$ cat src/rtl/fetch_pkg.sv
// Shared fetch/decode definitions: FSM states, instruction field positions
// and PC offsets. The control unit slices instructions with the same constants.
package fetch_pkg;

  localparam int unsigned INSTR_W = 32;

  localparam int unsigned COND_MSB  = 31;
  localparam int unsigned COND_LSB  = 28;
  localparam int unsigned OP_MSB    = 27;
  localparam int unsigned OP_LSB    = 26;
  localparam int unsigned FUNCT_MSB = 25;
  localparam int unsigned FUNCT_LSB = 20;
  localparam int unsigned RN_MSB    = 19;
  localparam int unsigned RN_LSB    = 16;
  localparam int unsigned RD_MSB    = 15;
  localparam int unsigned RD_LSB    = 12;
  localparam int unsigned RM_MSB    = 3;
  localparam int unsigned RM_LSB    = 0;
  localparam int unsigned IMM24_MSB = 23;
  localparam int unsigned IMM24_LSB = 0;

  localparam int unsigned PC_STEP        = 4;
  localparam int unsigned PC_READ_OFFSET = 8;

  typedef enum logic [1:0] {
    IDLE  = 2'd0,
    REQ   = 2'd1,
    VALID = 2'd2
  } fetch_state_e;

endpackage

$ cat src/rtl/instr_field_split.sv
// Combinational split of a 32-bit instruction word into the fields the
// control unit decodes.
module instr_field_split
  import fetch_pkg::*;
(
  input  logic [31:0] instr,
  output logic [3:0]  cond,
  output logic [1:0]  op,
  output logic [5:0]  funct,
  output logic [3:0]  rn,
  output logic [3:0]  rd,
  output logic [3:0]  rm,
  output logic [23:0] imm24
);

  assign cond  = instr[COND_MSB:COND_LSB];
  assign op    = instr[OP_MSB:OP_LSB];
  assign funct = instr[FUNCT_MSB:FUNCT_LSB];
  assign rn    = instr[RN_MSB:RN_LSB];
  assign rd    = instr[RD_MSB:RD_LSB];
  assign rm    = instr[RM_MSB:RM_LSB];
  assign imm24 = instr[IMM24_MSB:IMM24_LSB];

endmodule

$ cat src/rtl/fetch_unit.sv
// Instruction fetch stage: PC register, request/ready handshake with
// instruction memory, instruction latch and branch redirect.
module fetch_unit
  import fetch_pkg::*;
#(
  parameter int unsigned       ADDR_W   = 32,
  parameter logic [ADDR_W-1:0] RESET_PC = '0
) (
  input  logic              clk,
  input  logic              rst_n,
  output logic              imem_req,
  output logic [ADDR_W-1:0] imem_addr,
  input  logic              imem_ready,
  input  logic [31:0]       imem_rdata,
  input  logic              stall,
  input  logic              pc_src,
  input  logic [ADDR_W-1:0] branch_target,
  output logic              instr_valid,
  output logic [31:0]       instr,
  output logic [ADDR_W-1:0] pc_out,
  output logic [ADDR_W-1:0] pc_plus8,
  output logic [3:0]        cond,
  output logic [1:0]        op,
  output logic [5:0]        funct,
  output logic [3:0]        rn,
  output logic [3:0]        rd,
  output logic [3:0]        rm,
  output logic [23:0]       imm24
);

  fetch_state_e      state, state_nxt;
  logic [ADDR_W-1:0] pc, pc_nxt;
  logic [ADDR_W-1:0] pc_out_nxt;
  logic [31:0]       instr_nxt;

  // Redirect targets are word aligned; the low target bits are dropped.
  logic unused_target_lsbs;
  assign unused_target_lsbs = ^branch_target[1:0];

  // State register
  always_ff @(posedge clk or negedge rst_n) begin
    if (!rst_n) begin
      state <= IDLE;
    end else begin
      state <= state_nxt;
    end
  end

  // Next state and next data-register values
  always_comb begin
    state_nxt  = state;
    pc_nxt     = pc;
    pc_out_nxt = pc_out;
    instr_nxt  = instr;
    case (state)
      IDLE: state_nxt = REQ;
      REQ: begin
        if (imem_ready) begin
          instr_nxt  = imem_rdata;
          pc_out_nxt = pc;
          state_nxt  = VALID;
        end
      end
      VALID: begin
        if (!stall) begin
          pc_nxt    = pc_src ? {branch_target[ADDR_W-1:2], 2'b00}
                             : pc + ADDR_W'(PC_STEP);
          state_nxt = REQ;
        end
      end
      default: state_nxt = IDLE;
    endcase
  end

  // Data registers; handshake outputs are registered from the next state
  always_ff @(posedge clk or negedge rst_n) begin
    if (!rst_n) begin
      pc          <= RESET_PC;
      pc_out      <= RESET_PC;
      pc_plus8    <= RESET_PC + ADDR_W'(PC_READ_OFFSET);
      instr       <= '0;
      imem_req    <= 1'b0;
      instr_valid <= 1'b0;
    end else begin
      pc          <= pc_nxt;
      pc_out      <= pc_out_nxt;
      pc_plus8    <= pc_out_nxt + ADDR_W'(PC_READ_OFFSET);
      instr       <= instr_nxt;
      imem_req    <= (state_nxt == REQ);
      instr_valid <= (state_nxt == VALID);
    end
  end

  assign imem_addr = pc;

  instr_field_split u_split (
    .instr (instr),
    .cond  (cond),
    .op    (op),
    .funct (funct),
    .rn    (rn),
    .rd    (rd),
    .rm    (rm),
    .imm24 (imm24)
  );

endmodule

$ cat config.mk
export PLATFORM = ihp-sg13g2
export DESIGN_NAME = fetch_unit
export DESIGN_NICKNAME = d
export VERILOG_FILES = /design/src/rtl/fetch_pkg.sv /design/src/rtl/instr_field_split.sv /design/src/rtl/fetch_unit.sv
export SDC_FILE = /design/constraint.sdc
export NUM_CORES = 1
export LEC_CHECK = 0
export BUFFER_PORTS_ARGS = -buffer_cell sg13g2_buf_2
export CORE_UTILIZATION = 40
export DETAILED_ROUTE_END_ITERATION = 10
export PLACE_DENSITY = 0.67
export SLEW_MARGIN = 20
export SYNTH_ARGS = -nofsm -noshare
export SYNTH_HDL_FRONTEND = slang
export SYNTH_SLANG_ARGS = --single-unit
export TNS_END_PERCENT = 100
$ cat constraint.sdc
create_clock -name clk -period 1.5 [get_ports clk]
set_clock_uncertainty 0.05 [all_clocks]
set_input_delay 0.3 -clock clk [delete_from_list [all_inputs] [get_ports clk]]
set_output_delay 0.3 -clock clk [all_outputs]
set_load 0.03 [all_outputs]
=== Yosys cells after proc, flatten, opt, wreduce, memory -nomap -nowiden ===
Cells that the tools add are included.

* Bits in registers: 132
* Bits of input ports: 69
* Output and inout port bits: 178

* Reductions and logical operators: 3
* Equal/unequal tests: 4
* Bitwise logic cells: 1
* $add $sub $neg: 2
* Mux-type cells: 6

{| class="wikitable"
|+ Operators with widths
! kind !! number
|-
| two-way mux 32 bit || 3
|-
| adder 32 x 3 -> 32 bit, second input constant || 1
|-
| adder 32 x 4 -> 32 bit, second input constant || 1
|-
| one-hot mux 2 bit (3 select lines) || 1
|-
| == test 2 x 1 -> 1 bit, second input constant || 2
|-
| == test 2 bit, second input constant || 2
|-
| two-way mux 2 bit || 2
|-
| AND reduction 2 bit || 2
|-
| zero test 2 bit || 1
|-
| inverter 1 bit || 1
|}

=== Logic depth before layout (Yosys ltp) ===
Gate-level depths: netlist of run 1.

* Depth after elaboration: 3
* Depth in mapped cells: 9

=== Modules after synthesis ===
From an unflattened synthesis of run 1, not the netlist that was laid out.

* Cells, all modules: 614
* Area total of the unflattened synthesis: 11071.1 µm²

{| class="wikitable"
|+ Modules (own cells, without submodules)
! module !! cells an instance !! instances !! area an instance (µm²)
|-
| fetch_unit || 566 || 1 || 10722.7
|-
| instr_field_split || 48 || 1 || 348.4
|}

=== Least setup slack after synthesis of run 1 ===
OpenSTA, ideal clock, no wires.

* Kind: reg-to-reg
* From: reg pc[7] (netlist: imem_addr[7])
* To: reg pc[26] (netlist: imem_addr[26])
* Data required time: 1.311 ns
* Setup slack: 0.067 ns
* Data arrival time: 1.244 ns
* Stages on the path, launching flop included: 9
* Clock period less this slack: 1.433 ns
* Cells stage by stage: dfrbpq_1 -> nand4_1 -> buf_4 -> nor4_2 -> buf_4 -> and4_1 -> buf_2 -> o21ai_1 -> a221oi_1

* Longest elaborated chain between the ends: 2

{| class="wikitable"
|+ Ends and longest elaborated chain
! what !! RTL line !! text
|-
| from (decl) || fetch_unit.sv:32 || <nowiki>logic [ADDR_W-1:0] pc, pc_nxt;</nowiki>
|-
| from (signal assigned) || fetch_unit.sv:85 || <nowiki>pc <= pc_nxt;</nowiki>
|-
| adder 32 x 3 -> 32 bit || fetch_unit.sv:67 || <nowiki>: pc + ADDR_W'(PC_STEP);</nowiki>
|-
| two-way mux 32 bit || fetch_unit.sv:66 || <nowiki>pc_nxt = pc_src ? {branch_target[ADDR_W-1:2], 2'b00}</nowiki>
|}

No other way between the ends.
A chain may end at the register's enable or synchronous reset.

==> metrics, run 1 <==
grt total ovfl 0; Warnings, synthesis 1; tap cells 0; worst min path class in -> reg; Max VDD drop 13,200 uV; Worst R2R Path Depth 8; IO buf count 242; final wirelength 27,000 um; Layout area overhead 36.8%; final design utilization 0.562; GR Layer Usage Metal3 0.146; WL/cell 28.6 um; WHS 0.0515 ns; Antenna Violating Nets Remaining 0; Clock Tree Root buf_8; H-Tree Depth 5; nets@finish 1,012; RSZ-0062 raised after global routing true; pwr dens 1160 nW/um2; first-pass GRT wire length 39,500 um; Mapped Area 11,100 um2; I/O pins 247; GR Util Metal2 0.205; Rows 43; worst path arrival time 1.62 ns; largest net degree at the start of global routing 17; Clock power frac 0.249; fin crit share 0.947; dpl cells 875; maximum clock insertion buffer count 3; CP Capture Point pc_plus8[25]; Worst Setup SP instr_valid; first drt pass iteration count 5; cells after synthesis 612; min Tclk post-route 1.42 ns; Die Wd 202 um; most frequent cells in the layout buf_2, dfrbpq_1, buf_1, o21ai_1, mux2_1; Leak 857 nW; Comb power frac 0.344; CTS tree done; vias post-DR 5,392; Seq cells post-synth 124; Starting Density 0.411; syn avg cell area 18.1 um2; dominant synthesized flop cell dfrbpq_1; status finished, violations left; part of the power in registers 0.406; Slew Limit Fails 0; Startpoint Class flip-flop; vias per cell 5.71; post-synthesis sequential area ratio 0.547; core area 27,000 um2; Diodes inserted 0; most common cell after layout, fill and taps aside buf_2; Worst EP required 1.70 ns; crit end category flip-flop; R2R Path Start instr_valid; GR Util Metal4 0.00121; initial drt markers 269; Final Non-Filler Cells 945; crit path max fanout 7; die height 202 um; Max Fclk 704 MHz; clk sinks 124; layout cell share with drive strength beyond 1 0.356; RD Place Congestion 0.558; DIE AREA 40,600 um2; Distinct cells, synth 32; antenna violations before repair 0; Final setup viols 0; Worst Setup Path Type reg -> reg; clock buffer count from CTS 49; Worst-Skew Late Latency 0.37 ns; max-fanout violation count 1; final hold viol count 0; busiest grt layer Metal2; Rel. slew slack 0.887; Worst-path clk slew 0.02 ns; DP HPWL 21,700 um; flop2flop setup slack 0.08 ns; Total GRT Usage 0.0866; end of the worst register-to-register path pc_plus8[25]; Tightest Pin Transition 0.282 ns; Hold-fix buffers, CTS 0; vias in the first global route 5,650; DRC viols 0; internal power 0.0119 W; Sw Pwr 0.00571 W; max-cap viol count 0; violated checks max-fanout violations; Switching Share 0.324; accumulated negative setup slack 0 ns
==> critical path, cell delays in order (launching register included) <==
cell	delay, ns
dfrbpq_1	0.17
nand3b_1	0.18
buf_1	0.11
or3_1	0.17
a221oi_1	0.16
buf_4	0.16
buf_8	0.09
nand3_1	0.10
and2_1	0.10
==> per-stage QoR <==
step	worst slack, ns	total power (W)	area [um2]
2_1_floorplan	0.0666	0.0110	11100
3_3_place_gp	-0.174	0.0133	13500
3_5_place_dp	-0.189	0.0133	13500
4_1_cts	0.0125	0.0177	15000
5_1_grt	-0.0725	0.0184	15200
6_report	0.0793	0.0176	15200
==> registers in the layout (all words and copies together) (netlist names) <==
name and cells:
instr 32, state 1, instr_valid 1, pc_out 29, imem_addr 30, pc_plus8 31
==> worst min path at each step <==
stage                          start  cells past startpoint            to
finish              branch_target[2]                      3  imem_addr[2]
global route        branch_target[2]                      3  imem_addr[2]
CTS                    imem_rdata[6]                      2      instr[6]
detailed placement       pc_plus8[1]                      1   pc_plus8[1]
global placement         pc_plus8[1]                      1   pc_plus8[1]
floorplan               imem_addr[9]                      2  imem_addr[9]
==> power groups by stage <==
| stage | Clock, W | Sequential, W | Combinational (W) |
|---|---|---|---|
| floorplan | 0 | 0.00844 | 0.00257 |
| global placement | 0 | 0.00717 | 0.00608 |
| detailed placement | 0 | 0.00719 | 0.00610 |
| CTS | 0.00444 | 0.00717 | 0.00612 |
| global route | 0.00462 | 0.00731 | 0.00649 |
| finish | 0.00440 | 0.00716 | 0.00607 |
==> final cells by class <==
type                       instances  area (um2)
clock buffer                      49        1500
clock inverter                     4        21.8
fill                            1463       11800
inverter                          22         120
multi-input combinational        368        4090
sequential                       124        6080
tie                                2        14.5
timing repair buffer             376        3360
==> cell usage after synthesis (all sizes together), types with 10 or more instances <==
master,count,share of area
nand4,18,0.018
nand3,27,0.022
o21ai,65,0.053
mux2,46,0.075
a22oi,18,0.018
nor3,12,0.010
and3,10,0.011
dfrbpq,124,0.55
nor2,19,0.012
nand2,36,0.024
and2,18,0.015
a21oi,28,0.023
xnor2,10,0.013
buf,97,0.075
a21o,14,0.016
inv,22,0.011
==> metal layers <==
metal	vias to the layer above	wire length (um)	part of all wire
Metal5	-	0	0
Metal4	0	662	0.024
Metal3	101	13000	0.48
Metal2	2428	13300	0.49
Metal1	2863	-	-
==> cell families after synthesis <==
| group | synth area share |
|---|---|
| simple gates | 0.154 |
| compound gates | 0.116 |
| flops | 0.547 |
| buf+inv | 0.0853 |
| mux | 0.0752 |
| xor+xnor | 0.0209 |
| other cells | 0.000654 |
==> timing repair <==
item	in CTS	in global routing
setup endpoints to repair	5	35
setup buffers	2	15
gates resized for setup	0	10
pin swaps	0	17
(Power assumes the default switching activity.)
==> run 2, diff against run 1 <==
Settings changed: CORE_ASPECT_RATIO set to 1.2.
Clock period 1.5 ns to 1.41 ns, I/O delays scaled along.
==> run 2 against run 1 <==
The run still ends with max-fanout violations unresolved; die area up 0.12%; register-to-register slack worse by 0.08 ns; via count up 2.7%; critical path type unchanged; critical path depth down 1; clock-buffer cell count up 2; total power up 7.5%.
==> metrics, run 2 (synthesized netlist as in run 1, its figures left out) <==
status finished, violations left; violated checks max-fanout violations; Layout area overhead 38.3%; vias in the first global route 5,750; Clock Tree Root buf_8; initial drt markers 355; dpl cells 894; crit path max fanout 5; IO buf count 242; Starting Density 0.412; vias per cell 5.77; layout cell share with drive strength beyond 1 0.352; routed wl Metal3 13,400 um; final hold viol count 0; final design utilization 0.570; Antenna Violating Nets Remaining 0; Worst Setup Path Type reg -> reg; Worst-path clk slew 0.03 ns; Rel. slew slack 0.899; crit end category flip-flop; DRC viols 0; Sw Pwr 0.00622 W; tap cells 0; Largest Register instr; Diodes inserted 0; Slew Limit Fails 0; pwr dens 1230 nW/um2; final wirelength 28,400 um; Total GRT Usage 0.0900; Hold-fix buffers, CTS 0; max-fanout violation count 1; Design Area, Final 15,400 um2; Metal4 routed WL 417 um; vias post-DR 5,540; DRT Metal2 WL 14,600 um; Leak 845 nW; Rows 47; Worst EP required 1.58 ns; fin crit share 0.998; Tightest Pin Transition 0.254 ns; H-Tree Depth 5; clk sinks 124; grt total ovfl 0; Worst-Skew Late Latency 0.37 ns; Max VDD drop 17,200 uV; largest net degree at the start of global routing 17; WHS 0.0510 ns; accumulated negative setup slack 0 ns; DP Area 13,700 um2; Clock power frac 0.250; area of the multi-input gates 4100 um2; core area 26,900 um2; antenna violations before repair 0; maximum clock insertion buffer count 3; Switching Share 0.328; part of the power in registers 0.401; clock buffer count from CTS 49; first drt pass iteration count 4; Final Non-Filler Cells 960; Comb power frac 0.349; max-cap viol count 0; Startpoint Class flip-flop; nets@finish 1,025; worst path arrival time 1.58 ns; Final setup viols 0; die height 217 um; RD Place Congestion 0.573; most common cell after layout, fill and taps aside buf_2; Die Wd 187 um; DIE AREA 40,700 um2; first-pass GRT wire length 41,700 um; DP HPWL 22,800 um; internal power 0.0127 W; max reg flops 32; Layout fillers 1,472; I/O pins 247; CTS tree done; Max Fclk 711 MHz; worst min path class in -> reg; sequential cell area 6090 um2; most frequent cells in the layout buf_2, buf_1, dfrbpq_1, o21ai_1, mux2_1; RSZ-0062 raised after global routing true; min Tclk post-route 1.41 ns; WL/cell 29.6 um
run 2: changes by cell type in the layout (fill, tap and decap cells not counted), moves of 2 or more:
cell / delta
buf_1: +22
buf_2: -13
buf_4: +4
buf_8: +2
dfrbpq_1: -7
dfrbpq_2: +7
run 2: worst paths after layout:
check / startpoint / end / slack (ns) / depth (start not counted)
max: imem_addr[11] / imem_addr[23] / 0.003 / 7
min: branch_target[2] / imem_addr[2] / 0.05 / 3
max reg2reg: imem_addr[11] / imem_addr[23] / 0.003 / 7
min reg2reg: pc_plus8[1] / pc_plus8[1] / 0.26 / 1
max in group asynchronous: rst_n / imem_addr[19] / 0.76 / 3
min in group asynchronous: rst_n / pc_plus8[12] / 0.14 / 1
run 2: power groups by stage:
stage	sequential, W	combinational (W)	clock, W
final	0.00760	0.00662	0.00473
after global routing	0.00775	0.00707	0.00497
after CTS	0.00762	0.00664	0.00478
after detailed placement	0.00764	0.00661	0
after global placement	0.00760	0.00657	0
after floorplan	0.00900	0.00274	0
run 2: worst max-delay path, stage by stage, from the launching register on:
cell      delay [ns]
dfrbpq_2        0.18
nand4_1         0.11
buf_4           0.11
or4_1           0.26
nor4_2          0.25
buf_1           0.13
a21oi_2         0.07
nor4_2          0.10
run 2: layout make-up:
class | instances | area share
clock buffer | 51 | 0.0989
clock inverter | 4 | 0.00142
inverter | 22 | 0.00780
sequential | 124 | 0.397
timing repair buffer | 389 | 0.227
tie | 2 | 0.000945
multi-input combinational | 368 | 0.267
run 2: per-layer routing:
metal / vias up / GRT usage / part of all wire
Metal1: 2901 / - / -
Metal2: 2553 / 0.217 / 0.51
Metal3: 86 / 0.148 / 0.47
Metal4: 0 / 0.000318 / 0.015
Metal5: - / 0 / 0
run 2: through the flow:
| stage | power, W | setup slack (ns) |
|---|---|---|
| after floorplan | 0.0117 | 0.00410 |
| after global placement | 0.0142 | -0.180 |
| after detailed placement | 0.0142 | -0.208 |
| after CTS | 0.0190 | 0.00155 |
| after global routing | 0.0198 | -0.0799 |
| final | 0.0189 | 0.00314 |
run 2: what timing repair did:
action                     CTS  global route
pin swaps                    1            20
setup endpoints to repair   18            36
resized for setup            0            14
setup buffers                1            11
==> run 3, diff against run 2 <==
Settings changed: ABC_AREA set to 1, PLACE_DENSITY 0.67 to 0.68.
==> run 3 against run 2 <==
The run ends with max-fanout violations, negative setup slack unresolved; global-route usage is 0.37 points higher; synthesized cell count down 3.6%; sequential power rose by 2%; routed wire length decreased by 4.5%; clock power barely moved; first-iteration DRC count fell by 18%; sequential share of layout area decreased by 1.7 points; core utilization rose by 5.7 points; final cell count rose by 8.8%; via count decreased by 1.8%; critical path type unchanged.
==> metrics, run 3 <==
status finished, violations left; violated checks max-fanout violations, negative setup slack; vias in the first global route 5,918; most common cell after layout, fill and taps aside buf_2; Total GRT Usage 0.0937; Worst-path clk slew 0.02 ns; I/O pins 247; vias post-DR 5,442; initial drt markers 291; pwr dens 1270 nW/um2; Worst Hold Path EP imem_addr[2]; maximum clock insertion buffer count 3; core area 25,500 um2; DP Area 13,600 um2; Max VDD drop 17,000 uV; most frequent cells in the layout buf_2, buf_1, dfrbpq_1, inv_1, o21ai_1; pre-CTS setup slack -1.19 ns; Worst R2R Path Depth 22; worst path arrival time 2.67 ns; worst min path class in -> reg; clk sinks 124; Final setup viols 43; RD Place Congestion 0.561; first-pass GRT wire length 41,400 um; Leak 735 nW; Worst Hold Launch branch_target[2]; DIE AREA 38,600 um2; antenna violations before repair 0; final hold viol count 0; CTS tree done; Tightest Pin Transition 0.230 ns; dominant synthesized flop cell dfrbpq_1; Antenna Violating Nets Remaining 0; Slew Limit Fails 0; tap cells 0; R2R Path Start instr_valid; Diodes inserted 0; Starting Density 0.408; Largest Register instr; DRC viols 0; vias per cell 5.21; max-fanout violation count 1; Die Wd 182 um; RSZ-0062 raised after global routing true; clock buffer count from CTS 49; Clock Tree Root buf_8; Rel. slew slack 0.908; top cells by area, synth dfrbpq_1, mux2_1, buf_1; nets@finish 1,109; H-Tree Depth 5; max reg flops 32; Setup WS post-layout -1.07 ns; Warnings, synthesis 1; die height 212 um; Worst Setup Path Type reg -> reg; final wirelength 27,100 um; Seq cells post-synth 124; most frequent cell after synthesis dfrbpq_1; layout cell share with drive strength beyond 1 0.404; WHS 0.0439 ns; Worst-Skew Late Latency 0.37 ns; grt total ovfl 0; max-cap viol count 0; area share of the leading cell type in the synthesized netlist 0.583; crit end category flip-flop; WL/cell 26.0 um; min Tclk post-route 2.48 ns; post-synthesis sequential area ratio 0.583; Worst Setup SP instr_valid; flop2flop setup slack -1.07 ns; Layout area overhead 53.8%; Hold Crit Depth 3; Startpoint Class flip-flop; fin crit share 1.76; post-synth top area cell dfrbpq_1; Synth top cells by count dfrbpq_1, buf_1, inv_1; syn avg cell area 17.6 um2; DP HPWL 20,300 um; end of the worst register-to-register path pc_plus8[30]; Rows 46; Worst EP required 1.60 ns; Distinct cells, synth 25; Hold-fix buffers, CTS 0; IO buf count 242; Design Area, Final 16,000 um2; crit path max fanout 5; cells after synthesis 590; Max Fclk 403 MHz; largest net degree at the start of global routing 17; first drt pass iteration count 4; Mapped Area 10,400 um2
[run 3: layer usage]
| metal | global-route usage | wire [um] | vias up |
|---|---|---|---|
| Metal2 | 0.219 | 13400 | 2460 |
| Metal1 | - | - | 2898 |
| Metal4 | 0.00175 | 466 | 0 |
| Metal3 | 0.160 | 13300 | 84 |
| Metal5 | 0 | 0 | - |
[run 3: cell type report]
class,count,area (um2)
clock inverters,4,21.8
clock buffers,51,1520
multi-input cells,319,3570
tie cells,2,14.5
repair buffers,474,4390
flip-flops and latches,124,6080
inverters,70,408
fillers,1295,9530
[run 3: per-stage QoR]
step / cells / total power (W) / setup TNS (ns) / utilization
global route: 1044 / 0.0212 / -33.98 / 0.627
CTS: 1078 / 0.0205 / -26.14 / 0.630
detailed placement: 948 / 0.0150 / -30.53 / 0.532
finish: 1044 / 0.0203 / -24.83 / 0.627
floorplan: 591 / 0.0121 / -26.91 / -
global placement: 948 / 0.0150 / -29.25 / 0.532
[run 3: logic make-up after synthesis]
family | share of synthesized area
AND/OR/NAND/NOR | 0.110
AO/OA/AOI/OAI | 0.118
buffers and inverters | 0.0908
XOR/XNOR | 0.0390
other | 0.000697
multiplexers | 0.0575
flip-flops | 0.583
[run 3: how the worst max path moves through the flow]
| stage | endpoint | cells past startpoint |
|---|---|---|
| final | pc_plus8[30] | 22 |
| after global routing | pc_plus8[30] | 22 |
| after CTS | pc_plus8[31] | 20 |
| after detailed placement | pc_plus8[30] | 20 |
| after global placement | pc_plus8[28] | 21 |
| after floorplan | imem_addr[31] | 16 |
[run 3: what timing repair did]
action,in CTS,in global routing
pin swaps,15,31
gates resized for setup,88,35
hold endpoints to repair,0,0
endpoints found under the setup margin,49,95
setup buffers,90,28
[run 3: power by group]
group	internal (W)	switching [W]	total (W)
combinational	0.00306	0.00476	0.00782
clock	0.00338	0.00137	0.00475
sequential	0.00711	0.000656	0.00777
[run 3: worst max-delay path, stage by stage, from the launching register on]
cell and delay, ns:
dfrbpq_2 0.19, inv_4 0.03, nand3_1 0.15, buf_1 0.12, inv_2 0.04, nand2_2 0.04, nand2_2 0.04, nand2_2 0.06
nor3_2 0.12, nand4_1 0.17, nor3_2 0.13, nand4_1 0.14, buf_4 0.12, inv_4 0.03, nand3_1 0.10, nor3_2 0.12
inv_1 0.06, nor3_2 0.13, nand2_2 0.09, nor2_2 0.07, nand3_1 0.15, nor2_2 0.11, xnor2_1 0.10
